<file path="src/rtl/voting_machine_param.sv">
// Parametrised ballot-armed voting machine: per-button sync/debounce/long-press
// qualification, saturating tallies, and a registered winner/tie tracker.
module voting_machine_param #(
  parameter int NUM_CAND          = 4,
  parameter int COUNT_W           = 8,
  parameter int DEBOUNCE_CYCLES   = 500,
  parameter int LONG_PRESS_CYCLES = 11,
  parameter int BLINK_CYCLES      = 16,
  parameter int ID_W              = $clog2(NUM_CAND + 1)
) (
  input  logic                        clock,
  input  logic                        reset,
  input  logic                        mode,
  input  logic                        ballot_arm,
  input  logic [NUM_CAND-1:0]         button_raw,
  output logic [COUNT_W-1:0]          led,
  output logic                        armed,
  output logic                        vote_ok,
  output logic                        vote_reject,
  output logic [NUM_CAND*COUNT_W-1:0] cand_count,
  output logic [ID_W-1:0]             winner_id,
  output logic [COUNT_W-1:0]          winner_votes,
  output logic                        tie,
  output logic                        saturated
);

  localparam int DEB_W = $clog2(DEBOUNCE_CYCLES + 1);
  localparam int LP_W  = $clog2(LONG_PRESS_CYCLES + 1);
  localparam int BLK_W = $clog2(BLINK_CYCLES + 1);

  localparam logic [DEB_W-1:0]   DEB_LAST = DEB_W'(DEBOUNCE_CYCLES - 1);
  localparam logic [LP_W-1:0]    LP_MAX   = LP_W'(LONG_PRESS_CYCLES);
  localparam logic [LP_W-1:0]    LP_PRE   = LP_W'(LONG_PRESS_CYCLES - 1);
  localparam logic [BLK_W-1:0]   BLK_LAST = BLK_W'(BLINK_CYCLES - 1);
  localparam logic [COUNT_W-1:0] ALL_ONES = '1;

  localparam logic [1:0] S_IDLE     = 2'd0;
  localparam logic [1:0] S_ARMED    = 2'd1;
  localparam logic [1:0] S_BLINK    = 2'd2;
  localparam logic [1:0] S_WAIT_REL = 2'd3;

  logic [NUM_CAND-1:0] sync1_q, sync2_q;
  logic [NUM_CAND-1:0] deb_q, deb_d;
  logic [NUM_CAND-1:0] qual_q, qual_d;
  logic [DEB_W-1:0]    deb_cnt_q [NUM_CAND];
  logic [DEB_W-1:0]    deb_cnt_d [NUM_CAND];
  logic [LP_W-1:0]     lp_cnt_q  [NUM_CAND];
  logic [LP_W-1:0]     lp_cnt_d  [NUM_CAND];

  logic [1:0]          state_q, state_d;
  logic                held_q, held_d;
  logic [BLK_W-1:0]    blink_cnt_q, blink_cnt_d;
  logic                vote_ok_q, vote_ok_d;
  logic                vote_reject_q, vote_reject_d;

  logic [COUNT_W-1:0]  tally_q [NUM_CAND];
  logic [COUNT_W-1:0]  tally_d [NUM_CAND];
  logic                saturated_q, saturated_d;

  logic [COUNT_W-1:0]  max_v;
  logic [ID_W-1:0]     max_idx;
  int                  n_max;
  logic [ID_W-1:0]     winner_id_q, winner_id_d;
  logic [COUNT_W-1:0]  winner_votes_q, winner_votes_d;
  logic                tie_q, tie_d;
  logic [COUNT_W-1:0]  led_q, led_d;

  logic any_held, any_qual, one_qual, other_held;

  // Debounce and long-press qualification, one independent channel per button.
  always_comb begin
    for (int i = 0; i < NUM_CAND; i++) begin
      // NOTE: every combinational output gets a default first so no path leaves it unassigned (no latch).
      deb_d[i]     = deb_q[i];
      deb_cnt_d[i] = '0;
      lp_cnt_d[i]  = '0;
      qual_d[i]    = 1'b0;
      if (sync2_q[i] != deb_q[i]) begin
        if (deb_cnt_q[i] == DEB_LAST) deb_d[i] = sync2_q[i];
        else                          deb_cnt_d[i] = deb_cnt_q[i] + DEB_W'(1);
      end
      if (deb_q[i]) begin
        lp_cnt_d[i] = (lp_cnt_q[i] == LP_MAX) ? lp_cnt_q[i] : lp_cnt_q[i] + LP_W'(1);
        qual_d[i]   = (lp_cnt_q[i] == LP_PRE);
      end
    end
  end

  assign any_held   = |deb_q;
  assign any_qual   = |qual_q;
  assign one_qual   = ($countones(qual_q) == 1);
  assign other_held = |(deb_q & ~qual_q);

  always_comb begin
    state_d       = state_q;
    held_d        = held_q;
    blink_cnt_d   = blink_cnt_q;
    vote_ok_d     = 1'b0;
    vote_reject_d = 1'b0;
    case (state_q)
      S_IDLE: begin
        if (ballot_arm && !mode) begin
          state_d = S_ARMED;
          held_d  = 1'b1;
        end
      end
      S_ARMED: begin
        if (mode) begin
          state_d = S_IDLE;
          held_d  = 1'b0;
        end else if (any_qual) begin
          if (one_qual && !other_held) begin
            vote_ok_d   = 1'b1;
            held_d      = 1'b0;
            blink_cnt_d = '0;
            state_d     = S_BLINK;
          end else begin
            vote_reject_d = 1'b1;
            state_d       = S_WAIT_REL;
          end
        end
      end
      S_BLINK: begin
        if (blink_cnt_q == BLK_LAST) state_d = S_WAIT_REL;
        else                         blink_cnt_d = blink_cnt_q + BLK_W'(1);
      end
      default: begin
        // A mode switch while waiting for release also withdraws the held ballot.
        if (mode) held_d = 1'b0;
        if (!any_held) state_d = (held_q && !mode) ? S_ARMED : S_IDLE;
      end
    endcase
  end

  always_comb begin
    saturated_d = saturated_q;
    for (int i = 0; i < NUM_CAND; i++) begin
      tally_d[i] = tally_q[i];
      if (vote_ok_d && qual_q[i] && tally_q[i] != ALL_ONES) tally_d[i] = tally_q[i] + COUNT_W'(1);
      if (tally_d[i] == ALL_ONES) saturated_d = 1'b1;
    end
  end

  // Leader search works on registered tallies, so results trail a vote by one cycle.
  always_comb begin
    max_v   = '0;
    max_idx = '0;
    n_max   = 0;
    for (int i = 0; i < NUM_CAND; i++) begin
      if (tally_q[i] > max_v) begin
        max_v   = tally_q[i];
        max_idx = ID_W'(i);
      end
    end
    for (int i = 0; i < NUM_CAND; i++) begin
      if (tally_q[i] == max_v) n_max = n_max + 1;
    end
    winner_id_d    = (max_v == '0) ? '0 : max_idx + ID_W'(1);
    winner_votes_d = max_v;
    tie_d          = (max_v != '0) && (n_max >= 2);
  end

  always_comb begin
    led_d = '0;
    if (!mode) begin
      if (state_d == S_BLINK) led_d = ALL_ONES;
    end else begin
      led_d = winner_votes_q;
      for (int i = NUM_CAND - 1; i >= 0; i--) begin
        if (deb_q[i]) led_d = tally_q[i];
      end
    end
  end

  always_ff @(posedge clock) begin
    // NOTE: sequential state uses non-blocking assignments so every register samples pre-edge values.
    if (reset) begin
      sync1_q        <= '0;
      sync2_q        <= '0;
      deb_q          <= '0;
      qual_q         <= '0;
      state_q        <= S_IDLE;
      held_q         <= 1'b0;
      blink_cnt_q    <= '0;
      vote_ok_q      <= 1'b0;
      vote_reject_q  <= 1'b0;
      saturated_q    <= 1'b0;
      winner_id_q    <= '0;
      winner_votes_q <= '0;
      tie_q          <= 1'b0;
      led_q          <= '0;
      // NOTE: the tally array is a handful of flops, not RAM, so clearing it on reset is cheap and required.
      for (int i = 0; i < NUM_CAND; i++) begin
        deb_cnt_q[i] <= '0;
        lp_cnt_q[i]  <= '0;
        tally_q[i]   <= '0;
      end
    end else begin
      sync1_q        <= button_raw;
      sync2_q        <= sync1_q;
      deb_q          <= deb_d;
      qual_q         <= qual_d;
      state_q        <= state_d;
      held_q         <= held_d;
      blink_cnt_q    <= blink_cnt_d;
      vote_ok_q      <= vote_ok_d;
      vote_reject_q  <= vote_reject_d;
      saturated_q    <= saturated_d;
      winner_id_q    <= winner_id_d;
      winner_votes_q <= winner_votes_d;
      tie_q          <= tie_d;
      led_q          <= led_d;
      for (int i = 0; i < NUM_CAND; i++) begin
        deb_cnt_q[i] <= deb_cnt_d[i];
        lp_cnt_q[i]  <= lp_cnt_d[i];
        tally_q[i]   <= tally_d[i];
      end
    end
  end

  for (genvar g = 0; g < NUM_CAND; g++) begin : g_pack
    assign cand_count[g*COUNT_W +: COUNT_W] = tally_q[g];
  end

  assign led          = led_q;
  assign armed        = held_q;
  assign vote_ok      = vote_ok_q;
  assign vote_reject  = vote_reject_q;
  assign winner_id    = winner_id_q;
  assign winner_votes = winner_votes_q;
  assign tie          = tie_q;
  assign saturated    = saturated_q;

endmodule

</file>
<file path="config.mk">
export PLATFORM = asap7
export DESIGN_NAME = voting_machine_param
export DESIGN_NICKNAME = d
export VERILOG_FILES = /design/src/rtl/voting_machine_param.sv
export SDC_FILE = /design/constraint.sdc
export NUM_CORES = 1
export LEC_CHECK = 0
export BUFFER_PORTS_ARGS = -buffer_cell BUFx3_ASAP7_75t_R
export CORE_MARGIN = 0.5
export CORE_UTILIZATION = 50
export CORNER = TC
export CTS_CLUSTER_SIZE = 28
export DETAILED_ROUTE_END_ITERATION = 12
export GPL_ROUTABILITY_DRIVEN = 0
export GPL_TIMING_DRIVEN = 0
export PLACE_DENSITY = 0.73
export REMOVE_ABC_BUFFERS = 1
export SYNTH_ARGS = -nofsm -noshare
export SYNTH_HDL_FRONTEND = slang
export SYNTH_SLANG_ARGS = --single-unit
</file>
<file path="constraint.sdc">
# times in ps, capacitances in fF
create_clock -name clock -period 754 [get_ports clock]
set_input_delay 150.8 -clock clock [delete_from_list [all_inputs] [get_ports clock]]
set_output_delay 150.8 -clock clock [all_outputs]
set_load 2 [all_outputs]
</file>
<file path="asap7_excerpts/config.mk">
# Some lines of asap7/config.mk
# A value set with ?= is a default, which the design's own settings replace.
export DONT_USE_CELLS          = *x1p*_ASAP7* *xp*_ASAP7*
export DONT_USE_CELLS          += SDF* ICG*
export IO_PLACER_H             ?= M4
export IO_PLACER_V             ?= M5
export PLACE_DENSITY ?= 0.60
export MIN_ROUTING_LAYER       ?= M2
export MIN_CLK_ROUTING_LAYER   ?= M4
export MAX_ROUTING_LAYER       ?= M7
</file>
<file path="asap7_excerpts/tech.lef">
# Some lines of asap7/lef/asap7_tech_1x_201209.lef
LAYER M1
  TYPE ROUTING ;
  DIRECTION VERTICAL ;
  PITCH 0.036 ;
  WIDTH 0.018 ;
END M1
LAYER M2
  TYPE ROUTING ;
  DIRECTION HORIZONTAL ;
  WIDTH 0.018 ;
  PITCH 0.045 0.036 ;
END M2
LAYER M3
  TYPE ROUTING ;
  DIRECTION VERTICAL ;
  PITCH 0.036 ;
  WIDTH 0.018 ;
END M3
LAYER M4
  TYPE ROUTING ;
  DIRECTION HORIZONTAL ;
  PITCH 0.048 ;
  WIDTH 0.024 ;
END M4
LAYER M5
  TYPE ROUTING ;
  DIRECTION VERTICAL ;
  PITCH 0.048 ;
  WIDTH 0.024 ;
END M5
LAYER M6
  TYPE ROUTING ;
  DIRECTION HORIZONTAL ;
  PITCH 0.064 ;
  WIDTH 0.032 ;
END M6
LAYER M7
  TYPE ROUTING ;
  DIRECTION VERTICAL ;
  PITCH 0.064 ;
  WIDTH 0.032 ;
  TYPE ROUTING ;
  DIRECTION VERTICAL ;
END M7
# Some lines of asap7/lef/asap7sc7p5t_28_R_1x_220121a.lef
SITE asap7sc7p5t
  CLASS CORE ;
  SIZE 0.054 BY 0.270 ;
END asap7sc7p5t
</file>
<file path="asap7_excerpts/setRC.tcl">
# Some lines of asap7/setRC.tcl
# Resistance in kohm and capacitance in fF, per um of wire. Final timing uses extracted values instead.
set_layer_rc -layer M2 -resistance 4.62311E-02 -capacitance 1.84542E-01
set_layer_rc -layer M3 -resistance 3.63251E-02 -capacitance 1.53955E-01
set_layer_rc -layer M4 -resistance 2.03083E-02 -capacitance 1.89434E-01
set_layer_rc -layer M5 -resistance 1.93005E-02 -capacitance 1.71593E-01
set_layer_rc -layer M6 -resistance 1.18619E-02 -capacitance 1.76146E-01
set_layer_rc -layer M7 -resistance 1.25311E-02 -capacitance 1.47030E-01
set_wire_rc -signal -resistance 3.23151E-02 -capacitance 1.73323E-01
set_wire_rc -clock -resistance 5.13971E-02 -capacitance 1.44549E-01
</file>
<file path="asap7_excerpts/cells.lib">
/* Parts of the Liberty data used for synthesis and timing (excerpt, values as in the source). It
   holds, for a selection of cell families, the type with the most total area after synthesis. It
   also covers part of the worst setup path after synthesis. Delay tables are given for some arcs of
   that path. Where several tables fit an arc's edges, the slowest sets its delay; tables that set
   no delay on this path are left out. All files have the units and conditions of the first.
   Everything else is left out. */
/* asap7/lib/NLDM/asap7sc7p5t_AO_RVT_TT_nldm_211120.lib.gz */
library (asap7sc7p5t_AO_RVT_TT_nldm_211120) {
  delay_model : table_lookup;
  capacitive_load_unit (1,ff);
  leakage_power_unit : "1pW";
  time_unit : "1ps";
  voltage_unit : "1V";
  nom_temperature : 25;
  nom_voltage : 0.7;
  operating_conditions (PVT_0P7V_25C) {
    process : 1;
    temperature : 25;
    voltage : 0.7;
  }
  lu_table_template (delay_template_7x7_x1) {
    variable_1 : input_net_transition;
    variable_2 : total_output_net_capacitance;
  }
  cell (AOI211x1_ASAP7_75t_R) {
    area : 0.17496;
    pin (Y) {
      direction : output;
      function : "(!A1 * !B * !C) + (!A2 * !B * !C)";
      timing () {
        related_pin : "C";
        timing_sense : negative_unate;
        timing_type : combinational;
        when : "(!A1 * A2 * !B)";
        cell_rise (delay_template_7x7_x1) {
          index_1 ("5, 10, 20, 40, 80, 160, 320");
          index_2 ("0.72, 1.44, 2.88, 5.76, 11.52, 23.04, 46.08");
          values ( \
            "12.1539, 16.4397, 24.8735, 41.5885, 74.89, 141.411, 274.395", \
            "13.4373, 17.7843, 26.2581, 42.9843, 76.292, 142.801, 275.801", \
            "16.3941, 20.7176, 29.0592, 45.8509, 79.2065, 145.745, 278.644", \
            "20.5905, 26.1883, 35.379, 52.1181, 85.2493, 151.682, 284.537", \
            "26.3562, 33.3653, 45.5311, 64.6842, 97.8609, 164.115, 296.706", \
            "33.6844, 43.0534, 58.83, 83.6866, 122.851, 188.276, 321.733", \
            "43.1172, 55.4571, 75.9974, 108.692, 159.638, 238.019, 371.806" \
          );
        }
      }
    }
    pin (A1) {
      direction : input;
      capacitance : 0.821352;
    }
    pin (A2) {
      direction : input;
      capacitance : 0.905058;
    }
    pin (B) {
      direction : input;
      capacitance : 0.880672;
    }
    pin (C) {
      direction : input;
      capacitance : 0.96419;
    }
  }
}
/* asap7/lib/NLDM/asap7sc7p5t_OA_RVT_TT_nldm_211120.lib.gz */
library (asap7sc7p5t_OA_RVT_TT_nldm_211120) {
  cell (OA211x2_ASAP7_75t_R) {
    area : 0.11664;
    leakage_power () {
      value : 158.446;
    }
    pin (Y) {
      direction : output;
      function : "(A1 * B * C) + (A2 * B * C)";
    }
    pin (A1) {
      direction : input;
      capacitance : 0.488092;
    }
    pin (A2) {
      direction : input;
      capacitance : 0.516908;
    }
    pin (B) {
      direction : input;
      capacitance : 0.393812;
    }
    pin (C) {
      direction : input;
      capacitance : 0.404454;
    }
  }
}
/* asap7/lib/NLDM/asap7sc7p5t_SEQ_RVT_TT_nldm_220123.lib */
library (asap7sc7p5t_SEQ_RVT_TT_nldm_220123) {
  cell (DFFHQNx1_ASAP7_75t_R) {
    area : 0.2916;
    leakage_power () {
      value : 229.737;
    }
    pin (QN) {
      direction : output;
      function : "IQN";
    }
    pin (CLK) {
      direction : input;
      capacitance : 0.474736;
    }
    pin (D) {
      direction : input;
      capacitance : 0.558822;
    }
    ff (IQN,IQNN) {
      clocked_on : "CLK";
      next_state : "!D";
    }
  }
}
/* asap7/lib/NLDM/asap7sc7p5t_SIMPLE_RVT_TT_nldm_211120.lib.gz */
library (asap7sc7p5t_SIMPLE_RVT_TT_nldm_211120) {
  lu_table_template (delay_template_7x7_x1) {
    variable_1 : input_net_transition;
    variable_2 : total_output_net_capacitance;
  }
  cell (AND3x1_ASAP7_75t_R) {
    area : 0.08748;
    leakage_power () {
      value : 100.76;
    }
    pin (Y) {
      direction : output;
      function : "(A * B * C)";
    }
    pin (A) {
      direction : input;
      capacitance : 0.589755;
    }
    pin (B) {
      direction : input;
      capacitance : 0.553015;
    }
    pin (C) {
      direction : input;
      capacitance : 0.55229;
    }
  }
  cell (AND5x1_ASAP7_75t_R) {
    area : 0.11664;
    pin (Y) {
      direction : output;
      function : "(A * B * C * D * E)";
      timing () {
        related_pin : "A";
        timing_sense : positive_unate;
        timing_type : combinational;
        cell_rise (delay_template_7x7_x1) {
          index_1 ("5, 10, 20, 40, 80, 160, 320");
          index_2 ("5.76, 11.52, 23.04, 46.08, 92.16, 184.32, 368.64");
          values ( \
            "55.064, 78.5962, 124.265, 215.107, 396.683, 759.618, 1485.59", \
            "56.1739, 79.6921, 125.401, 216.312, 397.837, 760.778, 1486.71", \
            "58.4816, 82.0331, 127.709, 218.578, 400.151, 763.089, 1489.03", \
            "63.8205, 87.3879, 133.071, 223.952, 405.53, 768.47, 1494.41", \
            "71.99, 95.6801, 141.429, 232.316, 413.896, 776.831, 1502.78", \
            "82.4353, 106.597, 152.66, 243.666, 425.303, 788.26, 1514.18", \
            "97.5124, 121.247, 167.175, 258.819, 440.712, 803.803, 1529.68" \
          );
        }
      }
    }
    pin (A) {
      direction : input;
      capacitance : 0.515454;
    }
    pin (B) {
      direction : input;
      capacitance : 0.467662;
    }
    pin (C) {
      direction : input;
      capacitance : 0.466734;
    }
    pin (D) {
      direction : input;
      capacitance : 0.468173;
    }
    pin (E) {
      direction : input;
      capacitance : 0.505024;
    }
  }
  cell (NAND2x1_ASAP7_75t_R) {
    area : 0.08748;
    leakage_power () {
      value : 91.2355;
    }
    pin (Y) {
      direction : output;
      function : "(!A) + (!B)";
      timing () {
        related_pin : "B";
        timing_sense : negative_unate;
        timing_type : combinational;
        cell_rise (delay_template_7x7_x1) {
          index_1 ("5, 10, 20, 40, 80, 160, 320");
          index_2 ("0.72, 1.44, 2.88, 5.76, 11.52, 23.04, 46.08");
          values ( \
            "8.419, 11.4826, 17.3441, 28.825, 51.5979, 97.0323, 187.847", \
            "10.162, 13.1686, 19.0423, 30.5922, 53.3917, 98.8044, 189.635", \
            "13.3084, 16.7799, 22.6515, 34.1504, 57.0868, 102.469, 193.251", \
            "17.7759, 22.5123, 29.8862, 41.8162, 64.6018, 110.272, 200.694", \
            "24.1527, 30.6965, 40.686, 55.8825, 79.3889, 124.63, 215.237", \
            "33.4962, 42.2914, 56.0224, 77.1194, 108.249, 155.287, 246.146", \
            "47.5216, 58.9688, 78.0247, 106.629, 149.89, 212.137, 307.112" \
          );
        }
      }
    }
    pin (A) {
      direction : input;
      capacitance : 0.990183;
    }
    pin (B) {
      direction : input;
      capacitance : 0.990331;
    }
  }
  cell (OR3x1_ASAP7_75t_R) {
    area : 0.08748;
    leakage_power () {
      value : 98.7865;
    }
    pin (Y) {
      direction : output;
      function : "(A) + (B) + (C)";
    }
    pin (A) {
      direction : input;
      capacitance : 0.591509;
    }
    pin (B) {
      direction : input;
      capacitance : 0.553062;
    }
    pin (C) {
      direction : input;
      capacitance : 0.553348;
    }
  }
}
</file>
Cells and area after synthesis, for the excerpt's cell types
- cells by type (library cell ; count ; area (µm²)):
    DFFHQNx1 ; 131 ; 38.200
    AND3x1 ; 86 ; 7.523
    OA211x2 ; 62 ; 7.232
    NAND2x1 ; 77 ; 6.736
    OR3x1 ; 64 ; 5.599
    AOI211x1 ; 10 ; 1.750
    AND5x1 ; 5 ; 0.583
    other types (36) ; 559 ; 52.444
    all cells ; 994 ; 120.066

Worst setup path after synthesis, arc by arc
No wires, ideal clock.
- kind: reg2reg
- clock arrival at the launching flip-flop: 0.0 ps
- arc by arc (library cell ; pins ; edge in and out ; slew at the input (ps) ; fanout ; load capacitance (fF) ; arc delay (ps)):
    DFFHQNx1 ; CLK -> QN ; rise -> fall ; 0.0 ; 2 ; 2.05 ; 52.4
    BUFx2 ; A -> Y ; fall -> fall ; 29.2 ; 10 ; 5.95 ; 35.4
    OA211x2 ; C -> Y ; fall -> fall ; 24.6 ; 1 ; 0.57 ; 41.4
    AO21x1 ; B -> Y ; fall -> fall ; 12.6 ; 2 ; 1.65 ; 26.5
    OA21x2 ; A1 -> Y ; fall -> fall ; 16.5 ; 1 ; 1.00 ; 25.7
    BUFx4f ; A -> Y ; fall -> fall ; 9.9 ; 9 ; 5.33 ; 21.8
    OA21x2 ; A1 -> Y ; fall -> fall ; 13.6 ; 7 ; 3.64 ; 31.0
    OA211x2 ; B -> Y ; fall -> fall ; 18.6 ; 1 ; 0.59 ; 37.3
    OR4x1 ; A -> Y ; fall -> fall ; 12.7 ; 3 ; 3.10 ; 44.7
    AOI211x1 ; C -> Y ; fall -> rise ; 30.1 ; 3 ; 2.28 ; 28.6
    AOI211x1 ; A1 -> Y ; rise -> fall ; 42.2 ; 8 ; 4.96 ; 47.8
    BUFx6f ; A -> Y ; fall -> fall ; 73.8 ; 10 ; 8.01 ; 38.4
    AO21x1 ; B -> Y ; fall -> fall ; 16.2 ; 1 ; 0.40 ; 22.3
    OA211x2 ; C -> Y ; fall -> fall ; 7.9 ; 3 ; 2.95 ; 42.2
    AOI211x1 ; C -> Y ; fall -> rise ; 20.8 ; 7 ; 5.15 ; 42.5
    AOI211x1 ; A1 -> Y ; rise -> fall ; 74.1 ; 5 ; 2.84 ; 42.2
    BUFx3 ; A -> Y ; fall -> fall ; 54.2 ; 10 ; 5.80 ; 37.7
    AO32x1 ; B1 -> Y ; fall -> fall ; 18.9 ; 1 ; 0.99 ; 33.4
    NAND2x1 ; B -> Y ; fall -> rise ; 13.7 ; 1 ; 0.47 ; 10.2
    AND5x1 ; D -> Y ; rise -> rise ; 15.3 ; 1 ; 0.51 ; 40.8
    AND5x1 ; A -> Y ; rise -> rise ; 15.0 ; 2 ; 1.66 ; 40.6
    MAJx2 ; B -> Y ; rise -> rise ; 24.6 ; 1 ; 0.52 ; 28.0
    OA211x2 ; A2 -> Y ; rise -> rise ; 8.9 ; 1 ; 0.56 ; 24.1
- arrival time: 795.0 ps
- required time: 733.9 ps
- setup slack: -61.1 ps

==> out/results.ini <==
[synth]
async_flop_share = 0
yosys_warnings = 1
ys_top_cells_by_count = 131 x DFFHQNx1, 117 x INVx1, 86 x AND3x1
synth-seq-cells = 131
synth_top_area_share = 0.318
synth_compound_area_frac = 0.220
syn_inst = 994
avgSynthCellArea_sq_um = 0.121
synth-main-ff-cell = DFFHQNx1
synth.distinct_cells = 43
synth_simple_gate_area_frac = 0.317
synth_comb_area_leader = simple AND/OR/NAND/NOR gates
yosysMostFrequentCell = DFFHQNx1
synth_fa_ha_area_frac = 0.00328
synth_area_sq_um = 120
ys_seq_area_frac = 0.318
synth_area_leader_cell = DFFHQNx1
synthXorXnorAreaFrac = 0.0563
synth_area_leaders = DFFHQNx1 32%, AND3x1 6.3%, OA211x2 6.0%, NAND2x1 5.6%, OR3x1 4.7%

[placement]
placed_area_sq_um = 124
place_hpwl_microns = 1830
place.port_buffers = 63
dpl.cell_count = 1115

[cells_and_area]
stdcell_count = 1231
final_area_sq_um = 141
syn2layout_area_growth_pct = 17.8
drive_gt1_frac = 0.417
final_nets = 1112
diodes = 0

[worst_setup_path]
critical_path.cell_chain = INVx1 > OA211x2 > NAND2x2 > OAI21x1 > BUFx6f > AND4x1 > OR4x1 > AOI211x1 > BUFx3 > AOI211x1 > BUFx3 > BUFx3 > NAND2x1 > OA211x2 > MAJx2 > AOI211x1 > BUFx3 > OA21x2 > OAI21x1 > AND5x1 > AND5x1 > MAJx2 > OA211x2
cpMostUsedCell = BUFx3
crit_path_end_kind = register
cp.required_ps = 824
cp_max_fo = 10
worst_path_max_delay_cell = DFFHQNx1
start_kind = register
cp_slowest_stage_delay_ps = 88
critPathArrivalTime_ps = 866
crit_type = register to register

[global_route]
grt_pass1_vias = 8225
grt_pass1_wl_microns = 4170
groute.usage.overall = 0.123
grt_max_degree = 41
grt_overflow = 0

[cts]
cts_tree = built
cts-root-buf = BUFx4
clockBufferDepth = 2
htree_levels = 4
ctsHoldBuffers = 0
path_clk_slew_ps = 17
cts_sinks = 131
clk_latency_ps = 90
cts_buffers = 17

[drt]
drtIter0Drc = 280
first_pass_iters = 6
via_per_inst = 7.78
drc = 0
wl_microns = 2760
drtAntennaViolNets = 0
routedWlPerCell_microns = 2.24
vias = 9575

[power_and_ir_drop]
totalPowerFinal_w = 0.000481
ir_drop_uv = 1730
power_density_nw_per_um2 = 3400
power.static_leakage_nw = 164

[sta]
hold_ws_ps = 45.5
rsz0062_at_grt = true
fmax_mhz = 1260
hold_viol_final = 0
slew_violations = 0
period_needed_ps = 797
clock_skew_ps = 11.4
slew-limit-headroom = 0.354
tns_ps = -123
worst_slack_ps = -42.6
fin_crit_sh = 1.06
tightest_slew_ps = 207
setup_viol = 4

[die]
die_y_microns = 16.5
die_area_sq_um = 272
ios = 64
die_w_microns = 16.5
num_rows = 57
start_util = 0.505
core_area_sq_um = 238

[outcome]
status = finished with violations
violations = negative setup slack

[flow_run]
max_cap_viol_count = 0

[min_path]
hold_class = register to register

cell families (layout without fill, tap and decap cells):
group | Yosys count | after routing
buffers and inverters | 179 | 300
adder cells (fa/ha/maj) | 3 | 3
AND/OR/NAND/NOR | 415 | 415
AO/OA/AOI/OAI | 224 | 226
XOR/XNOR | 42 | 42
flip-flops | 131 | 131
stage by stage:
| stage | setup slack, ps | utilization |
|---|---|---|
| 2_1_floorplan | -163 | - |
| 3_3_place_gp | -274 | 0.522 |
| 3_5_place_dp | -275 | 0.524 |
| 4_1_cts | -24.7 | 0.585 |
| 5_1_grt | -53.8 | 0.595 |
| 6_report | -42.6 | 0.595 |
per-layer routing:
metal | routed length, microns | track usage
M7 | 0 | 0
M6 | 0 | 0
M5 | 64 | 0.0256
M4 | 372 | 0.0348
M3 | 1310 | 0.238
M2 | 1010 | 0.302
state kept, by name, summed over array words and instances (netlist names):
register,cells
qual_q,4
deb_cnt_q,36
tally_q,32
saturated,1
winner_id,3
led,8
vote_reject,1
sync2_q,4
state_q,2
sync1_q,4
winner_votes,8
blink_cnt_q,5
vote_ok,1
lp_cnt_q,16
deb_q,4
armed,1
tie,1
path summary, 6_finish.rpt:
path,start,cells past startpoint,endpoint,slack [ps]
max,tally_q[0][1],23,tie,-43
max reg2reg,tally_q[0][1],23,tie,-43
min,sync1_q[2],1,sync2_q[2],46
min reg2reg,sync1_q[2],1,sync2_q[2],46
layout by cell type, fill, tap and decap left out, types with 3 or more instances in the layout:
master	synthesis	layout
NOR3x1	7	7
AO21x1	30	29
OR3x1	64	63
DFFHQNx2	0	13
XOR2x2	14	14
AND4x1	10	8
OR5x1	14	14
NAND2x2	0	4
AOI21x1	13	13
AOI211x1	10	11
AO22x1	7	7
OA22x2	4	4
BUFx24	0	4
BUFx3	5	134
AND3x1	86	83
XNOR2x2	26	26
AND5x1	5	3
CKINVDCx5p33	0	3
AO221x1	9	9
BUFx10	0	16
AND2x2	59	58
OR2x2	22	22
OA211x2	62	62
NOR2x1	48	47
INVx3	2	3
AND3x2	0	3
BUFx6f	6	11
NAND2x1	77	73
DFFHQNx1	131	118
AO32x1	5	4
AO211x2	4	5
INVx2	1	3
AOI22x1	3	3
OR4x1	20	20
OA21x2	51	51
INVx1	117	114
OAI21x1	19	19
MAJx2	3	3
area by class of cell:
cell class	count	area [sq um]
Inverter	122	5.55
Timing Repair Buffer	146	13.6
Clock buffer	21	5.12
Multi-Input combinational cell	686	72.9
Tap cell	114	3.32
Sequential cell	131	38.4
Clock inverter	11	2.57
Fill cell	1245	96.2
power breakdown:
part	internal, W	leakage (nW)	total (W)	switching, W
Sequential	0.000207	29.4	0.000208	0.00000101
Combinational	0.00000498	125	0.0000108	0.00000568
Clock	0.000157	9.65	0.000262	0.000105
repair_timing:
item,CTS,global route
pin swaps,30,27
setup endpoints to repair,11,4
gates resized for setup,31,7
cloned,3,0
setup buffers,61,20
critical path: cells and delay by family, from the launching register on:
| kind | cells | cell delay, ps |
|---|---|---|
| AO/OA/AOI/OAI | 9 | 260 |
| buffers and inverters | 6 | 186 |
| AND/OR/NAND/NOR | 6 | 181 |
| flip-flops | 1 | 88 |
| adder cells (fa/ha/maj) | 2 | 57 |
No activity file was read; power rests on OpenSTA's default activity.
